<file path="src/rtl/dmem_arbiter.sv">
// Two-requester arbiter for the shared TinyRV1 data-memory port.
// Grants P or E each cycle, routes the one-cycle-later response back to its owner and counts conflicts.
module dmem_arbiter #(
  parameter int EXT_PRIORITY = 0,
  parameter int CNT_W        = 16
) (
  input  logic             clk,
  input  logic             rst,
  input  logic             p_req_val,
  output logic             p_req_rdy,
  input  logic             p_req_type,
  input  logic [31:0]      p_req_addr,
  input  logic [31:0]      p_req_wdata,
  output logic             p_resp_val,
  output logic [31:0]      p_resp_rdata,
  input  logic             e_req_val,
  output logic             e_req_rdy,
  input  logic             e_req_type,
  input  logic [31:0]      e_req_addr,
  input  logic [31:0]      e_req_wdata,
  output logic             e_resp_val,
  output logic [31:0]      e_resp_rdata,
  output logic             mem_req_val,
  output logic             mem_req_type,
  output logic [31:0]      mem_req_addr,
  output logic [31:0]      mem_req_wdata,
  input  logic [31:0]      mem_resp_rdata,
  output logic [CNT_W-1:0] conflict_cnt
);

  localparam logic OWN_P = 1'b0;
  localparam logic OWN_E = 1'b1;
  localparam logic [CNT_W-1:0] CNT_ONE = {{(CNT_W-1){1'b0}}, 1'b1};
  localparam logic [CNT_W-1:0] CNT_MAX = {CNT_W{1'b1}};

  logic             last_grant_q, last_grant_d;
  logic             resp_pending_q, resp_pending_d;
  logic             resp_owner_q, resp_owner_d;
  logic             resp_is_rd_q, resp_is_rd_d;
  logic [CNT_W-1:0] conflict_cnt_q, conflict_cnt_d;

  logic conflict;
  logic grant_p;
  logic grant_e;

  // Grant depends only on current requests and last_grant, so it is valid in the same cycle.
  always_comb begin
    conflict = p_req_val & e_req_val;
    grant_p  = 1'b0;
    grant_e  = 1'b0;
    if (conflict) begin
      if (EXT_PRIORITY != 0) begin
        grant_e = 1'b1;
      end else if (last_grant_q == OWN_E) begin
        grant_p = 1'b1;
      end else begin
        grant_e = 1'b1;
      end
    end else begin
      grant_p = p_req_val;
      grant_e = e_req_val;
    end
  end

  always_comb begin
    mem_req_type  = 1'b0;
    mem_req_addr  = 32'h0;
    mem_req_wdata = 32'h0;
    if (grant_p) begin
      mem_req_type  = p_req_type;
      mem_req_addr  = p_req_addr;
      mem_req_wdata = p_req_wdata;
    end else if (grant_e) begin
      mem_req_type  = e_req_type;
      mem_req_addr  = e_req_addr;
      mem_req_wdata = e_req_wdata;
    end
  end

  assign mem_req_val = p_req_val | e_req_val;
  assign p_req_rdy   = grant_p;
  assign e_req_rdy   = grant_e;

  always_comb begin
    last_grant_d   = last_grant_q;
    resp_pending_d = grant_p | grant_e;
    resp_owner_d   = grant_e ? OWN_E : OWN_P;
    resp_is_rd_d   = grant_e ? ~e_req_type : ~p_req_type;
    conflict_cnt_d = conflict_cnt_q;
    if (grant_p) begin
      last_grant_d = OWN_P;
    end else if (grant_e) begin
      last_grant_d = OWN_E;
    end
    if (conflict && (conflict_cnt_q != CNT_MAX)) begin
      conflict_cnt_d = conflict_cnt_q + CNT_ONE;
    end
  end

  always_ff @(posedge clk or posedge rst) begin
    if (rst) begin
      last_grant_q   <= OWN_E;
      resp_pending_q <= 1'b0;
      resp_owner_q   <= OWN_P;
      resp_is_rd_q   <= 1'b0;
      conflict_cnt_q <= '0;
    end else begin
      last_grant_q   <= last_grant_d;
      resp_pending_q <= resp_pending_d;
      resp_owner_q   <= resp_owner_d;
      resp_is_rd_q   <= resp_is_rd_d;
      conflict_cnt_q <= conflict_cnt_d;
    end
  end

  // Write acknowledges carry zero data; only reads forward the memory word.
  assign p_resp_val   = resp_pending_q & (resp_owner_q == OWN_P);
  assign e_resp_val   = resp_pending_q & (resp_owner_q == OWN_E);
  assign p_resp_rdata = (p_resp_val && resp_is_rd_q) ? mem_resp_rdata : 32'h0;
  assign e_resp_rdata = (e_resp_val && resp_is_rd_q) ? mem_resp_rdata : 32'h0;
  assign conflict_cnt = conflict_cnt_q;

endmodule

</file>
<file path="config.mk">
export PLATFORM = asap7
export DESIGN_NAME = dmem_arbiter
export DESIGN_NICKNAME = d
export VERILOG_FILES = /design/src/rtl/dmem_arbiter.sv
export SDC_FILE = /design/constraint.sdc
export NUM_CORES = 1
export LEC_CHECK = 0
export CAP_MARGIN = 15
export CORE_ASPECT_RATIO = 0.7
export CORE_UTILIZATION = 35
export CORNER = TC
export CTS_CLUSTER_SIZE = 10
export DETAILED_ROUTE_END_ITERATION = 8
export DONT_BUFFER_PORTS = 1
export GPL_TIMING_DRIVEN = 1
export PLACE_DENSITY = 0.59
export SLEW_MARGIN = 30
export SYNTH_ARGS = -nofsm -noshare
export SYNTH_HDL_FRONTEND = slang
export SYNTH_SLANG_ARGS = --single-unit
</file>
<file path="constraint.sdc">
# times in ps, capacitances in fF
create_clock -name clk -period 440 [get_ports clk]
set_input_delay 22 -clock clk [delete_from_list [all_inputs] [get_ports clk]]
set_output_delay 22 -clock clk [all_outputs]
set_load 3 [all_outputs]
</file>
==> results_dict.tcl, run 1 <==
set metrics [dict create \
    die-area_um2 141.6 \
    clockBufferDepth 2 \
    r2r_cells 4 \
    cts-resized-gates 0 \
    routedWlPerCell_um 2.985 \
    r2r_start "conflict_cnt[1]" \
    layout_common_cells "70 x AND3x1, 66 x AND2x2, 65 x AO21x1" \
    grt_pass1_vias 3127 \
    ios 316 \
    cts.sinks 20 \
    ant_nets 0 \
    clkPwrFrac_pct 13.0 \
    synth-seq-cells 20 \
    grt_pass1_wl_mm 1.630 \
    areaGrowthSynthToFinish_pct 6.925 \
    clkSlewWorstSetupHoldPaths_ps 22 \
    crit_arrival_ps 326 \
    nNetsFinal 499 \
    viasPerCell 8.196 \
    fin_crit_ps 348.2 \
    hold_viol_final 0 \
    netlist.area_leader.share_pct 22.23 \
    worstMarginPinSlew_ps 205.0 \
    ys_types 21 \
    first_pass_iters 3 \
    gp_congestion 0.6371 \
    holdWs_ps 4.753 \
    placementRows 30 \
    gr-total-overflow 0 \
    initial_core_util_pct 35.76 \
    status "finished, final reports clean" \
    critPathKind "register to output pin" \
    netlist_instances 324 \
    worstSetupStartpointType "register" \
    power.internal_uw 148.0 \
    period_share_pct 79.13 \
    pwr-share-seq_pct 32.3 \
    m2_length_um 335 \
    worstSkewPairLatency_ps 52 \
    grt_usage_pct 9.033 \
    cts_buffers 3 \
    ff2ff_setup_slack_ps 156 \
    hold_path_end "conflict_cnt[0]" \
    diodes 0 \
    power.density_nw_per_um2 7731 \
    end_kind "output pin" \
    grt_max_degree 67 \
    fillCellCount 512 \
    cap_violations 0 \
    r2r_end "conflict_cnt[4]" \
    fp.dieH_um 10.26 \
    dr.first_iter.drc_count 109 \
    netlist_area_um2 34.10 \
    multi_input_area_um2 23.37 \
    pwr-share-comb_pct 54.7 \
    htree_levels 1 \
    yosys.area.top_type "DFFASRHQNx1" \
    wl_mm 1.170 \
    setup_tns_ps 0 \
    rsz0062_at_grt "no" \
    worstHoldStart "e_req_val" \
    critPathRequiredTime_ps 418 \
    setup_viol 0 \
    max_freq_ghz 2.872 \
    layout-drive-gt1-share_pct 28.01 \
    drc 0 \
    port-buffer-count 0 \
    die_w_um 13.80 \
    layout_commonest_cell "AND3x1" \
    seq_area_um2 7.582 \
    crit_fanout 66 \
    cts_tree "done" \
    max-vdd-ir-drop_mv 2.143 \
    vias 3213 \
    hpwl_um 997 \
    avgSynthCellArea_um2 0.1053 \
    hold_depth 3 \
    synth-warning-count 1 \
    clock_skew_ps 2.785 \
    swShare_pct 47.47 \
    core_um2 95.35 \
    drv_slew 0 \
    synth_area_leaders "DFFASRHQNx1 22%, AND3x1 18%, AND2x2 17%" \
    power.switching_uw 133.8 \
    dr_wl_m3_um 431 \
    relSlewSlack_pct 35.93 \
    hold_class "input port to register" \
    fin_total_pwr_uw 281.9 \
    dr_wl_m4_um 236 \
    seq_area_frac_synth_pct 22.23 \
    cts_root_buffer "BUFx4" \
    p_leak_uw 0.02790 \
]
## worst max-delay path by stage
stage               startpoint                to  slack [ps]  cells after the start
3_5_place_dp   conflict_cnt[1]   conflict_cnt[7]         159                      4
4_1_cts           last_grant_q      mem_req_type         105                      5
6_report          last_grant_q  mem_req_addr[27]          92                      5
2_1_floorplan  conflict_cnt[1]   conflict_cnt[7]         173                      4
3_3_place_gp   conflict_cnt[1]   conflict_cnt[7]         164                      4
5_1_grt           last_grant_q  mem_req_addr[27]          89                      5
## synthesized netlist by cell type
| cell | instances |
|---|---|
| AND2x2 | 66 |
| AND3x1 | 70 |
| AND4x1 | 3 |
| AND5x1 | 1 |
| AO21x1 | 65 |
| AOI21x1 | 3 |
| BUFx2 | 27 |
| DFFASRHQNx1 | 20 |
| INVx1 | 26 |
| NAND2x1 | 4 |
| NOR2x1 | 5 |
| NOR3x1 | 1 |
| OAI21x1 | 1 |
| OR2x2 | 2 |
| OR3x1 | 6 |
| OR4x1 | 6 |
| OR4x2 | 1 |
| OR5x1 | 3 |
| TIEHIx1 | 1 |
| XNOR2x1 | 6 |
| XNOR2x2 | 7 |
## critical path, stage by stage, from the launching register on
cell,delay (ps)
DFFASRHQNx1,68
NAND2x1,27
NAND2x1,17
INVx2,9
BUFx3,56
AO21x1,53
## what timing repair did
| action | in CTS | in global routing |
|---|---|---|
| setup buffers | 0 | 0 |
| hold endpoints to repair | 22 | 0 |
| hold buffers | 8 | 0 |
## metrics by stage
stage	setup WS, ps	utilization [%]	area (um^2)	std cells
final	91.82	38.24	36.46	392
after global routing	88.61	38.24	36.46	392
after detailed placement	158.8	37.13	35.40	380
after global placement	164.0	36.61	34.90	378
after CTS	105.1	38.24	36.46	392
after floorplan	173.4	-	34.93	343
## power by group through the flow
stage | logic, uW | clock network [uW] | registers, uW
2_1_floorplan | 144 | 0 | 89.6
3_5_place_dp | 153 | 0 | 92.6
5_1_grt | 160 | 39.0 | 92.5
3_3_place_gp | 152 | 0 | 91.9
4_1_cts | 155 | 37.5 | 91.0
6_report | 154 | 36.6 | 91.1
## cell type report
type	count	area share, %
clock buffer	4	1.319
inverter	26	3.159
multi-input combinational	250	64.09
sequential	20	20.79
tap	60	4.798
tie	20	2.399
timing repair buffer	12	3.439
## metal layers
layer | vias to the layer above | part of all wire [%] | track usage, %
M7 | - | 0 | 0
M6 | 0 | 0 | 0
M5 | 0 | 14 | 4.658
M4 | 184 | 20 | 7.526
M3 | 434 | 37 | 15.92
M2 | 1513 | 29 | 16.75
M1 | 1082 | - | -
## state kept, by name, indices dropped and copies added, names as in the netlist
signal          count
conflict_cnt       16
last_grant_q        1
resp_is_rd_q        1
resp_owner_q        1
resp_pending_q      1
## logic make-up after synthesis
group | Yosys count | share of synthesized area [%]
compound gates | 69 | 18.04
xor+xnor | 13 | 6.370
buf+inv | 53 | 9.106
flops | 20 | 22.23
other cells | 1 | 0.1283
simple gates | 168 | 44.12
Note: power is estimated with default switching activity, not from simulation.
==> inputs of run 2 (changes only) <==
Settings changed: ABC_AREA from default to 1, PLACE_DENSITY 0.59 to 0.61.
Clock period 440 ps to 320 ps, I/O delays scaled along.
==> run 2 against run 1 <==
  * The flow now finishes with violations (negative hold slack)
  * Wire length rose by 0.94%
  * Non-clock buffer count rose by 5
  * Power rose by 35%
  * First-iteration DRC count fell by 42%
  * Setup slack got worse by 80 ps
  * Sequential share of layout area fell by 1.2 points
  * Synthesized cell count rose by 2.8%
  * Area after synthesis rose by 6.0%
  * Clock skew rose by 0.67 ps
  * Utilization fell by 0.050 points
  * Critical path type unchanged
  * Highest routed layer unchanged
==> results_dict.tcl, run 2 <==
set metrics [dict create \
    vias 3372 \
    wl_mm 1.181 \
    drc 0 \
    violations "negative hold slack" \
    worstSetupStartpointType "register" \
    clkSlewWorstSetupHoldPaths_ps 23 \
    fp.dieH_um 10.50 \
    layout_commonest_cell "NOR2x1" \
    yosys.area.top_type "AO32x1" \
    cts.sinks 20 \
    multi_input_area_um2 23.79 \
    fillCellCount 517 \
    seq_area_frac_synth_pct 20.98 \
    period_share_pct 96.30 \
    nNetsFinal 511 \
    diodes 0 \
    grt_max_degree 69 \
    cts_root_buffer "BUFx4" \
    dr_wl_m3_um 399 \
    largest_register_ffs 16 \
    drv_slew 0 \
    clkPwrFrac_pct 13.2 \
    netlist_instances 333 \
    worstMarginPinSlew_ps 165.6 \
    hold_viol_final 1 \
    synth-seq-cells 20 \
    viasPerCell 8.305 \
    end_kind "output pin" \
    postSynth.asyncResetShare_pct 100.0 \
    cp_slowest_stage_delay_ps 68 \
    ant_nets 0 \
    synth.most_common_cell "NOR2x1" \
    dr_wl_m4_um 288 \
    routedWlPerCell_um 2.909 \
    gr-total-overflow 0 \
    cts-resized-gates 0 \
    htree_levels 1 \
    fin_ws_ps 11.85 \
    dr.first_iter.drc_count 63 \
    critical-path-top-delay-family "simple AND/OR/NAND/NOR gates" \
    max-vdd-ir-drop_mv 2.435 \
    synth_xor_area_share_pct 5.325 \
    dpl_worst_slack_ps 30.35 \
    status "finished with violations" \
    synth_fa_ha_area_share_pct 0 \
    m2_length_um 355 \
    crit_path_top_delay_cell "DFFASRHQNx1" \
    path_cells "INVx1 -> OR3x1 -> BUFx6f -> NOR2x1" \
    die_w_um 14.15 \
    gp_congestion 0.5917 \
    fin_crit_ps 308.1 \
    ys_top_cells_by_count "83 x NOR2x1, 65 x AO32x1, 56 x INVx1" \
    layout-drive-gt1-share_pct 13.95 \
    grt_pass1_vias 3101 \
    pwr-share-seq_pct 28.6 \
    crit_fanout 23 \
    pwr-share-comb_pct 58.2 \
    synth_compound_area_share_pct 26.26 \
    netlist.area_leader.share_pct 20.98 \
    power.internal_uw 185.2 \
    cap_violations 0 \
    netlist_area_um2 36.14 \
    clock_skew_ps 3.453 \
    placementRows 31 \
    avgSynthCellArea_um2 0.1085 \
    p_leak_uw 0.02467 \
    power.density_nw_per_um2 9871 \
    cts_tree "done" \
    layout_common_cells "83 x NOR2x1, 65 x AO32x1, 56 x INVx1" \
    hpwl_mm 1.023 \
    worstSkewPairLatency_ps 53 \
    fin_total_pwr_uw 381.7 \
    setup_viol 0 \
    setup_tns_ps 0 \
    clockBufferDepth 2 \
    grt_usage_pct 8.896 \
    crit_arrival_ps 292 \
    seq_area_um2 7.582 \
    first_pass_iters 4 \
    core_um2 101.2 \
    initial_core_util_pct 35.70 \
    critPathKind "register to output pin" \
    rsz0062_at_grt "no" \
    crit_buf_inv 2 \
    synth-warning-count 1 \
    ios 316 \
    synthFlopType "DFFASRHQNx1" \
    die-area_um2 148.6 \
    holdWs_ps -0.004469 \
    cts_buffers 3 \
    power.switching_uw 196.5 \
    synth_comb_area_leader "simple AND/OR/NAND/NOR gates" \
    areaGrowthSynthToFinish_pct 6.978 \
    synth_area_leaders "AO32x1 21%, DFFASRHQNx1 21%, NOR2x1 20%" \
    yosys.area_share.simple_pct 34.25 \
    hold_class "input port to async pin" \
    relSlewSlack_pct 48.26 \
    swShare_pct 51.48 \
    critPathRequiredTime_ps 304 \
    port-buffer-count 0 \
    max_freq_ghz 3.245 \
    grt_pass1_wl_mm 1.668 \
    ys_types 24 \
]
## run 2: per-stage QoR
step,cells,util [%],cell area (um^2)
2_1_floorplan,352,-,36.97
3_3_place_gp,392,37.00,37.46
3_5_place_dp,392,37.00,37.46
4_1_cts,406,38.19,38.67
5_1_grt,406,38.19,38.67
6_report,406,38.19,38.67
## run 2: cell type report
type	instances	share of cell area, %
Multi-Input combinational cell	225	61.54
Sequential cell	20	19.61
Inverter	58	6.750
Tap cell	62	4.676
Timing Repair Buffer	17	3.922
Tie cell	20	2.262
Clock buffer	4	1.244
## run 2: worst min-delay path: stages
cell	delay, ps
BUFx2	15
INVx1	7
BUFx2	16
BUFx3	33
## run 2: worst paths after layout
path	from	endpoint	slack, ps	cells past startpoint
worst max-delay path	resp_owner_q	p_resp_rdata[14]	12	4
worst max register to register	conflict_cnt[1]	conflict_cnt[10]	29	7
worst min register to register	conflict_cnt[1]	conflict_cnt[1]	71	1
min in group clk	p_req_type	resp_is_rd_q	4	4
worst min-delay path	rst	conflict_cnt[0]	-0.004	4
max in group asynchronous	rst	last_grant_q	278	4
## run 2: power by group through the flow
stage	registers (uW)	clock network (uW)	logic, uW
finish	109	50.5	222
global route	111	54.3	233
CTS	109	51.9	224
detailed placement	111	0	220
global placement	111	0	219
floorplan	113	0	201
## run 2: kinds of logic after synthesis
logic type,after synthesis
XOR/XNOR,12
flip-flops,20
AO/OA/AOI/OAI,81
AND/OR/NAND/NOR,132
buffers and inverters,87
other,1
## run 2: timing repair
action / 4_1_cts / 5_1_grt
hold endpoints to repair: 24 / 0
hold buffers: 10 / 0
setup buffers: 0 / 0
## run 2: layer usage
layer	up-vias	global-route usage [%]	part of all wire (%)
M1	1137	-	-
M2	1568	17.77	30
M3	502	13.36	34
M4	165	7.985	24
M5	0	5.849	12
M6	0	0	0
M7	-	0	0
==> inputs of run 3 (changes only) <==
Settings changed: CORE_ASPECT_RATIO 0.7 to 0.5.
==> run 3 against run 2 <==
  * The run still ends with negative hold slack unresolved
  * Clock skew down 0.35 ps
  * Hold slack about the same
  * Critical path depth unchanged
  * Largest power group unchanged
  * Highest routed layer is now M7
==> results_dict.tcl, run 3 (synthesis results as in run 2) <==
set metrics [dict create \
    status "finished with violations" \
    violations "negative hold slack" \
    crit_fanout 32 \
    fin_crit_ps 295.2 \
    dpl_cell_area_um2 37.40 \
    power.density_nw_per_um2 9693 \
    first_pass_iters 4 \
    r2r_start "conflict_cnt[1]" \
    max-vdd-ir-drop_mv 2.374 \
    critPathRequiredTime_ps 304 \
    grt_pass1_wl_mm 1.756 \
    setup_tns_ps 0 \
    worstSkewPairLatency_ps 53 \
    r2r_end "conflict_cnt[11]" \
    cap_violations 0 \
    relSlewSlack_pct 59.84 \
    clkPwrFrac_pct 11.4 \
    cts_buffers 3 \
    hold_class "input port to async pin" \
    cts.sinks 20 \
    diodes 0 \
    holdWs_ps -0.01487 \
    ios 316 \
    worstSetupStartpointType "register" \
    clock_skew_ps 3.101 \
    fin_cells 401 \
    worstMarginPinSlew_ps 128.5 \
    die_w_um 16.37 \
    pwr-share-seq_pct 29.1 \
    r2r_cells 7 \
    end_kind "output pin" \
    hpwl_mm 1.067 \
    hold_viol_final 1 \
    drc 0 \
    initial_core_util_pct 35.98 \
    clockBufferDepth 2 \
    layout_common_cells "83 x NOR2x1, 65 x AO32x1, 56 x INVx1" \
    gr-total-overflow 0 \
    die-area_um2 150.4 \
    rsz0062_at_grt "no" \
    max_freq_ghz 3.387 \
    gp_congestion 0.6829 \
    power.switching_uw 197.1 \
    htree_levels 1 \
    cts-resized-gates 0 \
    wl_mm 1.248 \
    grt_usage_pct 9.205 \
    layout_commonest_cell "NOR2x1" \
    clkSlewWorstSetupHoldPaths_ps 24 \
    cts_setup_buffers 0 \
    dr_wl_m4_um 222 \
    top_layer_used "M7" \
    dr.first_iter.drc_count 110 \
    fp.dieH_um 9.186 \
    swShare_pct 52.71 \
    drv_slew 0 \
    cts_tree "done" \
    routedWlPerCell_um 3.112 \
    placed_cells 386 \
    ant_nets 0 \
    cts_root_buffer "BUFx4" \
    power.internal_uw 176.8 \
    setup_viol 0 \
    dr_wl_m3_um 455 \
    largest_register_ffs 16 \
    post-route-util_pct 38.40 \
    layout-drive-gt1-share_pct 15.19 \
    vias 3422 \
    grt_max_degree 69 \
    port-buffer-count 0 \
    postCtsHoldBufs 11 \
    critPathKind "register to output pin" \
    design_area_um2 38.58 \
    crit_arrival_ps 279 \
    ff2ff_setup_slack_ps 31 \
    m2_length_um 379 \
    placementRows 26 \
    grt_pass1_vias 3200 \
    pwr-share-comb_pct 59.5 \
    areaGrowthSynthToFinish_pct 6.736 \
    viasPerCell 8.534 \
    core_um2 100.5 \
    p_leak_uw 0.02477 \
    period_share_pct 92.26 \
    nNetsFinal 516 \
]
==> run 3: stage by stage <==
step	worst slack (ps)	total power (uW)
6_report	24.77	373.9
5_1_grt	17.24	387.8
4_1_cts	27.62	377.4
3_5_place_dp	31.83	331.7
3_3_place_gp	37.36	331.7
2_1_floorplan	50.44	313.6
==> run 3: per-layer routing <==
layer / up-vias / global-route usage (%)
M6: 4 / 0
M3: 415 / 13.84
M1: 1147 / -
M2: 1619 / 17.54
M7: - / 0.3083
M5: 6 / 7.580
M4: 231 / 7.283
==> run 3: worst max-delay path, stage by stage, from the launching register on <==
cell         delay (ps)
DFFASRHQNx1          70
INVx1                21
OR3x1                18
BUFx3                57
NOR2x1               45
==> run 3: worst max path at each step <==
stage / startpoint / to / cells past startpoint
finish: resp_owner_q / p_resp_rdata[10] / 4
global route: last_grant_q / mem_req_wdata[17] / 4
CTS: last_grant_q / mem_req_wdata[17] / 4
detailed placement: conflict_cnt[1] / conflict_cnt[11] / 6
global placement: conflict_cnt[1] / conflict_cnt[10] / 6
floorplan: conflict_cnt[1] / conflict_cnt[10] / 6
==> run 3: layout make-up <==
type                            instances  area (um^2)
Sequential cell                        20        7.582
Timing Repair Buffer                   22        1.823
Tap cell                               52        1.516
Multi-Input combinational cell        225        23.79
Tie cell                               20       0.8748
Inverter                               58        2.610
Clock buffer                            3       0.3062
Fill cell                             496        61.88
Clock inverter                          1      0.07290
==> run 3: power groups by stage <==
stage / registers [uW] / logic [uW] / clock network, uW
2_1_floorplan: 113 / 201 / 0
3_3_place_gp: 111 / 221 / 0
3_5_place_dp: 111 / 220 / 0
4_1_cts: 109 / 225 / 43.7
5_1_grt: 110 / 232 / 45.7
6_report: 109 / 223 / 42.6
